===== src/rtl/serial_adder.sv =====
// rtl/serial_adder.sv - bit-serial adder, one full-adder cell, LSB first
module serial_adder #(
  parameter int WIDTH = 8
) (
  input  logic             clk,
  input  logic             rst,
  input  logic             start,
  input  logic [WIDTH-1:0] a,
  input  logic [WIDTH-1:0] b,
  input  logic             cin,
  output logic             busy,
  output logic             done,
  output logic [WIDTH-1:0] sum,
  output logic             cout
);

  localparam int CW = (WIDTH > 1) ? $clog2(WIDTH) : 1;

  typedef enum logic [1:0] {IDLE, RUN, DONE} state_t;

  state_t           r_state;
  logic [WIDTH-1:0] r_a;
  logic [WIDTH-1:0] r_b;
  logic [WIDTH-1:0] r_res;
  logic [WIDTH-1:0] r_sum;
  logic             r_carry;
  logic             r_cout;
  logic             r_busy;
  logic             r_done;
  logic [CW-1:0]    r_cnt;

  logic             w_bit;
  logic             w_carry;

  assign w_bit   = r_a[0] ^ r_b[0] ^ r_carry;
  assign w_carry = (r_a[0] & r_b[0]) | (r_a[0] & r_carry) | (r_b[0] & r_carry);

  always_ff @(posedge clk) begin
    if (rst) begin
      r_state <= IDLE;
      r_a     <= '0;
      r_b     <= '0;
      r_res   <= '0;
      r_sum   <= '0;
      r_carry <= 1'b0;
      r_cout  <= 1'b0;
      r_busy  <= 1'b0;
      r_done  <= 1'b0;
      r_cnt   <= '0;
    end else begin
      case (r_state)
        IDLE: begin
          r_done <= 1'b0;
          if (start) begin
            r_a     <= a;
            r_b     <= b;
            r_res   <= '0;
            r_carry <= cin;
            r_cnt   <= '0;
            r_busy  <= 1'b1;
            r_state <= RUN;
          end
        end
        RUN: begin
          r_res   <= {w_bit, r_res[WIDTH-1:1]};
          r_a     <= r_a >> 1;
          r_b     <= r_b >> 1;
          r_carry <= w_carry;
          // Final bit: publish the result directly so sum never shows partial shifts.
          if (r_cnt == CW'(WIDTH - 1)) begin
            r_sum   <= {w_bit, r_res[WIDTH-1:1]};
            r_cout  <= w_carry;
            r_busy  <= 1'b0;
            r_done  <= 1'b1;
            r_state <= DONE;
          end else begin
            r_cnt <= r_cnt + 1'b1;
          end
        end
        DONE: begin
          r_done  <= 1'b0;
          r_state <= IDLE;
        end
        default: begin
          r_busy  <= 1'b0;
          r_done  <= 1'b0;
          r_state <= IDLE;
        end
      endcase
    end
  end

  assign busy = r_busy;
  assign done = r_done;
  assign sum  = r_sum;
  assign cout = r_cout;

endmodule


===== config.mk =====
export PLATFORM = asap7
export DESIGN_NAME = serial_adder
export DESIGN_NICKNAME = d
export VERILOG_FILES = /design/src/rtl/serial_adder.sv
export SDC_FILE = /design/constraint.sdc
export NUM_CORES = 1
export LEC_CHECK = 0
export BUFFER_PORTS_ARGS = -buffer_cell BUFx2_ASAP7_75t_R
export CORE_MARGIN = 2.5
export CORE_UTILIZATION = 35
export CORNER = BC
export DETAILED_ROUTE_END_ITERATION = 10
export GPL_TIMING_DRIVEN = 0
export MAX_ROUTING_LAYER = M5
export PLACE_DENSITY = 0.62
export SLEW_MARGIN = 5
export SYNTH_ARGS = -nofsm -noshare
export SYNTH_HDL_FRONTEND = slang
export SYNTH_SLANG_ARGS = --single-unit

===== constraint.sdc =====
# times in ps, capacitances in fF
create_clock -name clk -period 150 [get_ports clk]
set_input_delay 30 -clock clk [delete_from_list [all_inputs] [get_ports clk]]
set_output_delay 30 -clock clk [all_outputs]
set_load 0.5 [all_outputs]

==> Word level (Yosys, flattened, before mapping) <==
Index checks and enable logic that the tools add are counted.
{ "word_totals": {"ramBits": 0, "out_inout_bits": 11, "mem_count": 0, "register_bits": 41, "input_bits": 20, "mem_bits_ro": 0, "wordCells": 51, "latchBits": 0} }
{ "classes": {"n_mul": 0, "shift": 0, "n_div": 0, "n_reduce_logical": 8, "n_eq_ne": 6, "bitwise": 9, "n_lt_le_gt_ge": 0, "mux": 17, "n_addsub": 1} }
{ "op_table": {"columns": ["cell", "n"], "rows": [
  ["$pmux W8 S2", 3],
  ["$mux W8", 3],
  ["$mux W3", 2],
  ["$ne A2 B2 Y1 const B", 3],
  ["$pmux W3 S2", 1],
  ["$reduce_and A2 Y1", 3],
  ["$reduce_and A3 Y1", 2],
  ["$mux W2", 2],
  ["$pmux W2 S2", 1],
  ["$add A3 B1 Y3 const B", 1],
  ["$and A1 B1 Y1", 3],
  ["$eq A3 B3 Y1 const B", 1],
  ["$mux W1", 3],
  ["$pmux W1 S3", 1],
  ["$eq A2 B1 Y1 const B", 1],
  ["$eq A2 B2 Y1 const B", 1],
  ["$logic_not A2 Y1", 1],
  ["$not A1 Y1", 2],
  ["$or A1 B1 Y1", 2],
  ["$pmux W1 S2", 1],
  ["$reduce_bool A2 Y1", 1],
  ["$reduce_or A2 Y1", 1],
  ["$xor A1 B1 Y1", 2]
]} }

==> Depth between registers and ports, before layout <==
Gate-level depths: netlist (run 1).
{ "logic_depth": {"depth_word": 4, "ltp_mapped": 6, "mapped_depth_nobuf": 4} }

==> Least setup slack after synthesis (run 1) <==
Ideal clock, no wire load.
{ "synth_timing": {"path_kind": "reg-to-reg", "startpoint": "register r_state[0]", "endpoint": "register r_cnt[1]", "arrival_ps": 135.0, "period_less_slack_ps": 150.2, "path_slack_ps": -0.2, "stages_incl_launch_ff": 7, "cell_sequence": "DFFHQNx1 -> INVx4 -> OA21x2 -> BUFx6f -> BUFx12f -> NAND2x1 -> OA211x2"} }
{ "synth_via": {"elab_chain_len": 3, "word_cells_on_any_way": 7, "classes_between": "eq/ne: 3; mux: 1; reduce/logical: 3"} }
{ "synth_rtl": {"columns": ["element", "line", "rtl"], "rows": [
  ["from (decl)", "21", "state_t r_state;"],
  ["from (signal assigned)", "40", "r_state <= IDLE;"],
  ["from (signal assigned)", "61", "r_state <= RUN;"],
  ["from (signal assigned)", "75", "r_state <= DONE;"],
  ["$eq A2 B1 Y1 or $logic_not A2 Y1 (tied branches)", "51", "case (r_state)"],
  ["$ne A2 B2 Y1 (no source line) or $reduce_bool A2 Y1 (tied branches)", null, null],
  ["$reduce_and A3 Y1 (no source line)", null, null],
  ["to (signal assigned)", "77", "r_cnt <= r_cnt + 1'b1;"],
  ["to (decl)", "30", "logic [CW-1:0] r_cnt;"]
]} }
Parallel ways exist; a longest one is shown, timed or not.
A chain may end at the register's enable or synchronous reset.

==> Final worst setup path (run 1) <==
{ "layout_timing": {"startpoint": "register r_state[0]", "endpoint": "register r_busy, in the netlist busy"} }
{ "layout_via": {"elab_chain_len": 3, "word_cells_on_any_way": 8, "classes_between": "eq/ne: 4; mux: 1; bitwise: 1; reduce/logical: 2"} }
{ "layout_rtl": {"columns": ["element", "line", "rtl"], "rows": [
  ["$eq A2 B1 Y1, or another cell as far along", "51", null],
  ["$ne A2 B2 Y1 (no source line) or $not A1 Y1 (tied branches)", null, null],
  ["$reduce_and A3 Y1 (no source line)", null, null],
  ["to (signal assigned)", "47", "r_busy <= 1'b0;"],
  ["to (signal assigned)", "60", "r_busy <= 1'b1;"],
  ["to (signal assigned)", "73", "r_busy <= 1'b0;"],
  ["to (decl)", "28", "logic r_busy;"]
]} }
Parallel ways exist; a longest one is shown, timed or not.

==> results.md, run 1 <==
* Overall track demand over capacity in global routing at 0.0429
* Count of mapped cells out of synthesis at 171
* Leading area contributor after synthesis: DFFHQNx1_ASAP7_75t_R
* Number of global-route vias before repair at 1596
* Drt initial violations at 54
* Clk Tree Root Cell: BUFx2_ASAP7_75t_R
* Clock tree buffer depth at 2
* Most area-consuming cells after synthesis: DFFHQNx1_ASAP7_75t_R (45%), AOI221x1_ASAP7_75t_R (11%), NAND2x1_ASAP7_75t_R (9.4%)
* Total Nets Final at 242
* Grt total ovfl at 0
* # setup viols final at 0
* Synth cell types at 26
* DR vias at 1657
* DP HPWL at ~350 um
* Netlist Area Pre-Place at 26.1 um2
* Status: finished, final reports clean
* Area share of the leading cell type in the synthesized netlist at 0.447
* Non-Filler Instances at 283
* Pre-CTS setup slack at -7.82 ps
* Post-route DRC at 0
* Mapped Avg Cell Area at approximately 0.15 um2
* Total wirelength of the detailed-routed design at ~500 um
* Min-delay worst type: in2reg
* Area of the core at 71.9 um2
* Wire length of the first global-routing pass at slightly below 800 um
* Portion of the post-synthesis area used by sequential elements at 0.447
* Crit Path Class: reg2reg
* Part of the cycle the worst path needs at 0.984
* Insertion delay to the later sink of the worst-skew pair at 39 ps
* Tightest slew margin relative to the limit at 0.834
* Number of max-slew violations in the final report at 0
* Worst path arrival time at 188 ps
* Area growth from synthesis to layout at 24.1%
* Smallest setup slack after layout at between 2 and 2.5 ps
* Leading register cell type out of synthesis: DFFHQNx1_ASAP7_75t_R
* Row count at 31
* Setup TNS at 0 ps
* F_max at 6770 MHz
* Total CTS buffers at 5
* Num Clock Sinks at 40
* Worst-case clock skew at about 3.8 ps
* Drt wl/cell at 1.75 um
* Maximum ir drop on the vdd rail at about 5.5 mV
* Max capacitance violation total at 0
* Least-Margin Pin Slew at 53.2 ps
* Register-to-register setup slack at around 2.3 ps
* Number of routed nets with antenna violations at 0
* Worst-path maximum fanout at 3
* Leakage power at slightly below 0.02 uW
* Type of element launching the critical path: flip-flop
* Placer Congestion at 0.561
* Power Dens Cells at around 25000 mW/mm2
* Number of search-and-repair iterations in the first detailed-routing pass at 3
* Number of cells after detailed placement at 262
* Die outline width at 13.6 um
* Avg Vias per Cell at ~5.9
* Unrepaired setup endpoints after global routing: yes
* Layout cell share with drive strength beyond 1 at 0.493
* Clock transition at path regs at 26 ps
* Synth Register Bits at 40
* Syn Nets at 192
* Number of buffer cells added on primary ports at 29
* Initial standard-cell utilization of the core at 0.363
* H-tree level count at 2
* Library cell with the highest instance count after synthesis: DFFHQNx1_ASAP7_75t_R
* Share of async-settable or async-resettable flops after synthesis at 0
* Chip height at roughly 14 um
* TritonCTS clock tree: done
* Final hold violations at 0
* Count of pins on the block boundary at 31
* Crit path required time at 190 ps
* Min Tclk post-route at 148 ps
* Total inserted antenna cells at 0
* Type of destination of the critical path: flip-flop
* Die Outline Area at 186 um2
* Maximum number of pins on one net before global-route repair at 12
* Commonest cells in the synthesized netlist: DFFHQNx1_ASAP7_75t_R (40), NAND2x1_ASAP7_75t_R (28), INVx1_ASAP7_75t_R (18), OA21x2_ASAP7_75t_R (18)
* Yosys warning count at 1
[state kept, by name, summed over array words and instances, names as in the netlist]
signal / flops
sum: 8
r_cnt: 3
cout: 1
r_carry: 1
r_state: 2
r_a: 8
r_res: 7
r_b: 8
busy: 1
done: 1
[repair_timing]
action / 4_1_cts / 5_1_grt
hold buffers: 0 / 0
gates cloned: 0 / 1
pin swaps: 2 / 4
endpoints found under the setup margin: 33 / 27
setup buffers: 6 / 7
gates resized for setup: 4 / 9
[kinds of logic (layout without fill, tap and decap cells)]
| kind of cell | after synthesis | count (layout) | synth area share |
|---|---|---|---|
| fa+ha+maj | 1 | 1 | 0.00783 |
| flops | 40 | 40 | 0.447 |
| compound gates | 59 | 59 | 0.311 |
| buf+inv | 32 | 82 | 0.0995 |
| simple gates | 39 | 39 | 0.135 |
[metal layers]
metal / GRT usage / routed length, um / vias up / part of all wire
M1: - / - / 695 / -
M2: 0.0751 / 216 / 889 / 0.44
M3: 0.0531 / 205 / 51 / 0.41
M4: 0.0199 / 43 / 22 / 0.087
M5: 0.0152 / 30 / 0 / 0.061
M6: - / 0 / 0 / 0
M7: - / 0 / - / 0
[cell usage in the layout, fill, tap and decap left out, drive strengths merged]
cell type,synthesis,layout
AOI221,14,14
NOR2,2,2
AOI211,1,1
AND2,3,3
AND4,1,1
OA211,14,14
AO21,1,1
OAI22,7,7
AO22,2,2
OA21,18,18
BUF,13,63
OAI21,2,2
OR2,1,1
NAND2,28,28
AND3,3,3
FA,1,1
DFFHQN,40,40
INV,19,19
OR4,1,1
[where the power goes]
part	internal (uW)	total [uW]	switching (uW)
sequential	422	435	13.3
combinational	77.2	144	67.2
clock	98.5	225	127
total	598	805	207
[worst max-delay path, cell delays in order, from the launching register on]
cell	delay, ps
DFFHQNx2_ASAP7_75t_R	50
BUFx3_ASAP7_75t_R	18
OR4x1_ASAP7_75t_R	32
OA211x2_ASAP7_75t_R	33
OA21x2_ASAP7_75t_R	17
[worst paths after layout]
check / cells past startpoint / endpoint / startpoint
max: 4 / busy / r_state[0]
min: 2 / r_b[5] / rst
max reg2reg: 4 / busy / r_state[0]
min reg2reg: 1 / r_res[1] / r_res[1]
[layout make-up]
type	count	area [um2]
tap	62	1.81
clock buffer	7	0.671
buffer	13	1.79
multi-input combinational	99	12.0
sequential	40	11.7
inverter	19	0.875
timing repair buffer	43	3.51
fill	375	39.5
[through the flow]
step	total power [uW]	area, um2	hold WS [ps]	utilization
4_1_cts	797	31.4	2.15	0.436
2_1_floorplan	547	26.1	35.9	-
5_1_grt	828	32.4	0.953	0.451
3_5_place_dp	570	30.1	37.3	0.418
3_3_place_gp	570	30.1	37.4	0.418
6_report	805	32.4	2.79	0.451
(Power assumes the default switching activity.)
==> inputs of run 2 (changes only) <==
Settings changed: BUFFER_PORTS_ARGS -buffer_cell BUFx2_ASAP7_75t_R to -buffer_cell BUFx3_ASAP7_75t_R, RECOVER_POWER from default to 100.
==> results.md, run 2 (synthesis results as in run 1) <==
* Status: finished, final reports clean
* Grt total ovfl at 0
* Number of filler instances in the final layout at approximately 390
* Reg2reg end: busy
* Die outline width at around 14 um
* Most frequent standard cell in the layout excluding fill and tap cells: DFFHQNx1_ASAP7_75t_R
* Total wirelength of the detailed-routed design at around 490 um
* DR vias at 1648
* Largest delay contributor family on the critical path: flip-flops
* Unrepaired setup endpoints after global routing: yes
* Crit path required time at roughly 190 ps
* Part of the total power dissipated in the clock network at 0.265
* M2 wire length at ~210 um
* Crit path buffers/inverters at 1
* Clock transition at path regs at 26 ps
* Placer Congestion at roughly 0.57
* Pre-CTS setup slack at -8.27 ps
* Overall track demand over capacity in global routing at 0.0434
* Total inserted antenna cells at 0
* Max capacitance violation total at 0
* Hold slack at 3.00 ps
* Largest stage delay on the critical path at approximately 52 ps
* Num Clock Sinks at 40
* Initial standard-cell utilization of the core at 0.363
* Number of cells after detailed placement at around 260
* # setup viols final at 0
* Number of routed nets with antenna violations at 0
* Number of buffer cells added on primary ports at 29
* Setup TNS at 0 ps
* Insertion delay to the later sink of the worst-skew pair at 39 ps
* Register-to-register setup slack at around 2.3 ps
* Placed inst area at between 30 and 40 um2
* Post-route DRC at 0
* Clk Tree Root Cell: BUFx2_ASAP7_75t_R
* Worst-case clock skew at 2.91 ps
* Worst path arrival time at 189 ps
* Cell count of the worst hold path at 2
* Layout cell share with drive strength beyond 1 at 0.474
* Number of search-and-repair iterations in the first detailed-routing pass at 2
* Drt initial violations at 57
* Total Nets Final at 236
* Type of destination of the critical path: flip-flop
* Number of max-slew violations in the final report at 0
* Type of element launching the critical path: flip-flop
* M4 routed WL at around 46 um
* Maximum ir drop on the vdd rail at 4.95 mV
* Non-Filler Instances at 277
* H-tree level count at 2
* Crit Path Class: reg2reg
* Total CTS buffers at 5
* Launch point of the worst reg-to-reg path: r_state[0]
* Tightest slew margin relative to the limit at 0.840
* Leakage power at 0.0189 uW
* Count of pins on the block boundary at 31
* Net switching share of the total power at 0.267
* Min Tclk post-route at between 100 and 150 ps
* Psw at 208 uW
* Cell type of the slowest stage on the worst timing path: DFFHQNx2_ASAP7_75t_R
* Die Outline Area at 186 um2
* Number of global-route vias before repair at 1629
* Destination of the worst hold path: r_b[5]
* Least-Margin Pin Slew at between 50 and 60 ps
* Multi-input gate area at 12.0 um2
* Avg Vias per Cell at 5.95
* TritonCTS clock tree: done
* Power Dens Cells at 24500 mW/mm2
* Area of the core at 71.9 um2
* F_max at between 6000 and 7000 MHz
* Total internal power at 572 uW
* Row count at 31
* Maximum number of pins on one net before global-route repair at 12
* Worst-path maximum fanout at 3
* Final hold violations at 0
* Min-delay worst type: in2reg
* Wire length of the first global-routing pass at ~790 um
* Post-Layout Inst Area at 31.8 um2
* Part of the cycle the worst path needs at 0.985
* Most frequent cells in the layout: DFFHQNx1_ASAP7_75t_R (37), BUFx3_ASAP7_75t_R (28), NAND2x1_ASAP7_75t_R (25)
* Chip height at 13.6 um
* Startpoint of the lowest-slack hold path: rst
* Smallest setup slack after layout at 2.30 ps
* Area growth from synthesis to layout at 22.0%
* Detailed-routed wire length on M3 at 207 um
* Depth of the worst register-to-register path at 4
* Share of power burned in registers at 0.558
* Worst-path cell chain: BUFx3 > OR4x1 > OA211x2 > OA21x2
* DP HPWL at 359 um
* Total area of sequential cells at 11.7 um2
* Part of the total power dissipated in combinational logic at 0.177
* Drt wl/cell at 1.78 um
* Clock tree buffer depth at 2
==> run 2: cell count changes in the layout (fill, tap and decap cells not counted), moves of 3 or more <==
| cell | before | now |
|---|---|---|
| BUFx2_ASAP7_75t_R | 36 | 17 |
| BUFx3_ASAP7_75t_R | 13 | 28 |
| BUFx6f_ASAP7_75t_R | 9 | 5 |
| BUFx4f_ASAP7_75t_R | 2 | 5 |
==> run 2: cell type report <==
class                      count  area share
sequential                    40       0.368
clock buffer                   7      0.0188
buffer                        12      0.0508
inverter                      19      0.0275
timing repair buffer          38       0.101
multi-input combinational     99       0.377
tap                           62      0.0568
==> run 2: timing repair <==
| action | in CTS | in global routing |
|---|---|---|
| endpoints found under the setup margin | 32 | 26 |
| hold buffers | 0 | 0 |
| setup buffers | 5 | 4 |
| gates cloned | 0 | 0 |
| resized for setup | 7 | 0 |
| pin swaps | 3 | 2 |
==> run 2: worst max-delay path by stage <==
stage / start / to / cells past startpoint
after floorplan: r_cnt[0] / sum[7] / 5
after global routing: r_state[0] / busy / 4
final: r_state[0] / busy / 4
after global placement: r_a[0] / sum[7] / 4
after detailed placement: r_a[0] / sum[7] / 4
after CTS: r_state[0] / r_res[4] / 4
==> run 2: metrics by stage <==
stage                     power [uW]  utilization
final                            781        0.443
after floorplan                  547            -
after CTS                        782        0.440
after detailed placement         574        0.424
after global placement           574        0.424
after global routing             803        0.443
==> run 2: routing by layer <==
metal	track usage	part of all wire	up-vias
M7	-	0	-
M6	-	0	0
M5	0.0148	0.065	0
M4	0.0208	0.093	21
M3	0.0562	0.42	56
M2	0.0731	0.42	888
M1	-	-	683
==> run 2: power by group through the flow <==
stage / registers [uW] / logic (uW) / clock network [uW]
after global placement: 452 / 122 / 0
after CTS: 436 / 135 / 210
after global routing: 437 / 145 / 221
after floorplan: 451 / 96.0 / 0
after detailed placement: 452 / 122 / 0
final: 436 / 138 / 207
==> inputs of run 3 (changes only) <==
==> constraint.sdc (replaced) <==
# times in ps, capacitances in fF
create_clock -name clk -period 150 [get_ports clk]
set_input_delay 15 -clock clk [delete_from_list [all_inputs] [get_ports clk]]
set_output_delay 15 -clock clk [all_outputs]
set_load 0.5 [all_outputs]
==> results.md, run 3 (synthesis results as in run 1) <==
* Status: finished, final reports clean
* Reg2reg end: busy
* Max capacitance violation total at 0
* Total Nets Final at 255
* Pre-CTS setup slack at -8.27 ps
* Part of the total power dissipated in combinational logic at 0.189
* Detailed-routed wire length on M3 at 214 um
* Cell count of the worst hold path at 4
* Least-Margin Pin Slew at slightly above 50 ps
* Total Power at 792 uW
* M4 routed WL at 42 um
* Leakage power at 0.0198 uW
* M2 wire length at between 200 and 250 um
* Crit path required time at around 190 ps
* Largest delay contributor family on the critical path: flip-flops
* Maximum number of pins on one net before global-route repair at 12
* Psw at between 200 and 250 uW
* Crit path buffers/inverters at 1
* Number of filler instances in the final layout at 380
* Largest stage delay on the critical path at 52 ps
* Worst-path maximum fanout at 3
* F_max at 6770 MHz
* Smallest setup slack after layout at between 2 and 2.5 ps
* Share of power burned in registers at 0.551
* Min-delay worst type: in2reg
* Most frequent standard cell in the layout excluding fill and tap cells: DFFHQNx1_ASAP7_75t_R
* Type of destination of the critical path: flip-flop
* Total wirelength of the detailed-routed design at about 500 um
* Clock transition at path regs at 26 ps
* Net switching share of the total power at 0.266
* Insertion delay to the later sink of the worst-skew pair at 39 ps
* Maximum ir drop on the vdd rail at about 5.0 mV
* Chip height at 13.6 um
* Wire length of the first global-routing pass at a little over 800 um
* H-tree level count at 2
* Setup TNS at 0 ps
* Number of max-slew violations in the final report at 0
* Multi-input gate area at 12.0 um2
* # setup viols final at 0
* Min Tclk post-route at between 100 and 150 ps
* Part of the cycle the worst path needs at 0.985
* Area of the core at 71.9 um2
* Total internal power at around 580 uW
* Initial standard-cell utilization of the core at 0.363
* Drt wl/cell at 1.70 um
* Post-route DRC at 0
* Unrepaired setup endpoints after global routing: yes
* Non-Filler Instances at 296
* Number of cells after detailed placement at 262
* Layout cell share with drive strength beyond 1 at 0.517
* Die Outline Area at around 190 um2
* Clk Tree Root Cell: BUFx2_ASAP7_75t_R
* Total area of sequential cells at 11.7 um2
* DP HPWL at 359 um
* Overall track demand over capacity in global routing at 0.0449
* Cell type of the slowest stage on the worst timing path: DFFHQNx2_ASAP7_75t_R
* Power Dens Cells at roughly 24000 mW/mm2
* DR vias at 1732
* Number of routed nets with antenna violations at 0
* Launch point of the worst reg-to-reg path: r_state[0]
* Row count at 31
* Count of pins on the block boundary at 31
* Critical path depth at 4
* Final hold violations at 0
* Startpoint of the lowest-slack hold path: b[5]
* Type of element launching the critical path: flip-flop
* Destination of the worst hold path: r_b[5]
* Total inserted antenna cells at 0
* Depth of the worst register-to-register path at 4
* Worst-path cell chain: BUFx3 > OR4x1 > OA211x2 > OA21x2
* Grt total ovfl at 0
* Crit Path Class: reg2reg
* Worst-case clock skew at 2.72 ps
* Most frequent cells in the layout: DFFHQNx1_ASAP7_75t_R (37), BUFx2_ASAP7_75t_R (36), BUFx3_ASAP7_75t_R (28)
* Number of search-and-repair iterations in the first detailed-routing pass at 2
* Number of global-route vias before repair at 1727
* Num Clock Sinks at 40
* Tightest slew margin relative to the limit at 0.840
* Die outline width at approximately 14 um
* Clock tree buffer depth at 2
* Avg Vias per Cell at 5.85
* Placer Congestion at 0.565
* TritonCTS clock tree: done
* Register-to-register setup slack at around 2.3 ps
* Number of buffer cells added on primary ports at 29
* Area growth from synthesis to layout at 27.3%
* Drt initial violations at 46
* Part of the total power dissipated in the clock network at 0.261
* Worst path arrival time at around 190 ps
* Total CTS buffers at 5
* Hold slack at 3.80 ps
==> run 3: changes by cell type in the layout (fill, tap and decap cells not counted) <==
cell | before | now
BUFx2_ASAP7_75t_R | 17 | 36
==> run 3: per-layer routing <==
metal / vias up / part of all wire / GRT usage
M1: 721 / - / -
M2: 940 / 0.43 / 0.0758
M3: 50 / 0.43 / 0.0596
M4: 21 / 0.083 / 0.0204
M5: 0 / 0.062 / 0.0144
M6: 0 / 0 / -
M7: - / 0 / -
==> run 3: power by group through the flow <==
| stage | clock, uW | combinational, uW | sequential [uW] |
|---|---|---|---|
| detailed placement | 0 | 122 | 452 |
| CTS | 210 | 147 | 436 |
| finish | 206 | 149 | 436 |
| global placement | 0 | 122 | 452 |
| global route | 221 | 157 | 437 |
| floorplan | 0 | 96.0 | 451 |
==> run 3: worst max path at each step <==
stage	from	to
floorplan	r_cnt[0]	sum[7]
global placement	r_a[0]	sum[7]
detailed placement	r_a[0]	sum[7]
CTS	r_state[0]	r_res[4]
global route	r_state[0]	busy
finish	r_state[0]	busy
==> run 3: timing repair <==
action                                  4_1_cts  5_1_grt
hold buffers                                 19        0
pin swaps                                     3        2
gates resized for setup                       7        0
gates cloned                                  0        0
setup buffers                                 5        4
hold endpoints to repair                     16        0
endpoints found under the setup margin       32       26
==> run 3: layout make-up <==
class	count	share of cell area
Multi-Input combinational cell	99	0.361
Sequential cell	40	0.353
Timing Repair Buffer	57	0.139
Tap cell	62	0.0544
Buffer	12	0.0487
Inverter	19	0.0263
Clock buffer	7	0.0180
==> run 3: worst register-to-register path, stage delays in order, from the launching register on <==
cell	delay, ps
DFFHQNx2_ASAP7_75t_R	52
BUFx3_ASAP7_75t_R	18
OR4x1_ASAP7_75t_R	32
OA211x2_ASAP7_75t_R	33
OA21x2_ASAP7_75t_R	17
==> run 3: per-stage QoR <==
step,util,cell area (um2)
CTS,0.460,33.0
detailed placement,0.424,30.5
finish,0.462,33.2
floorplan,-,26.1
global route,0.462,33.2
global placement,0.424,30.5
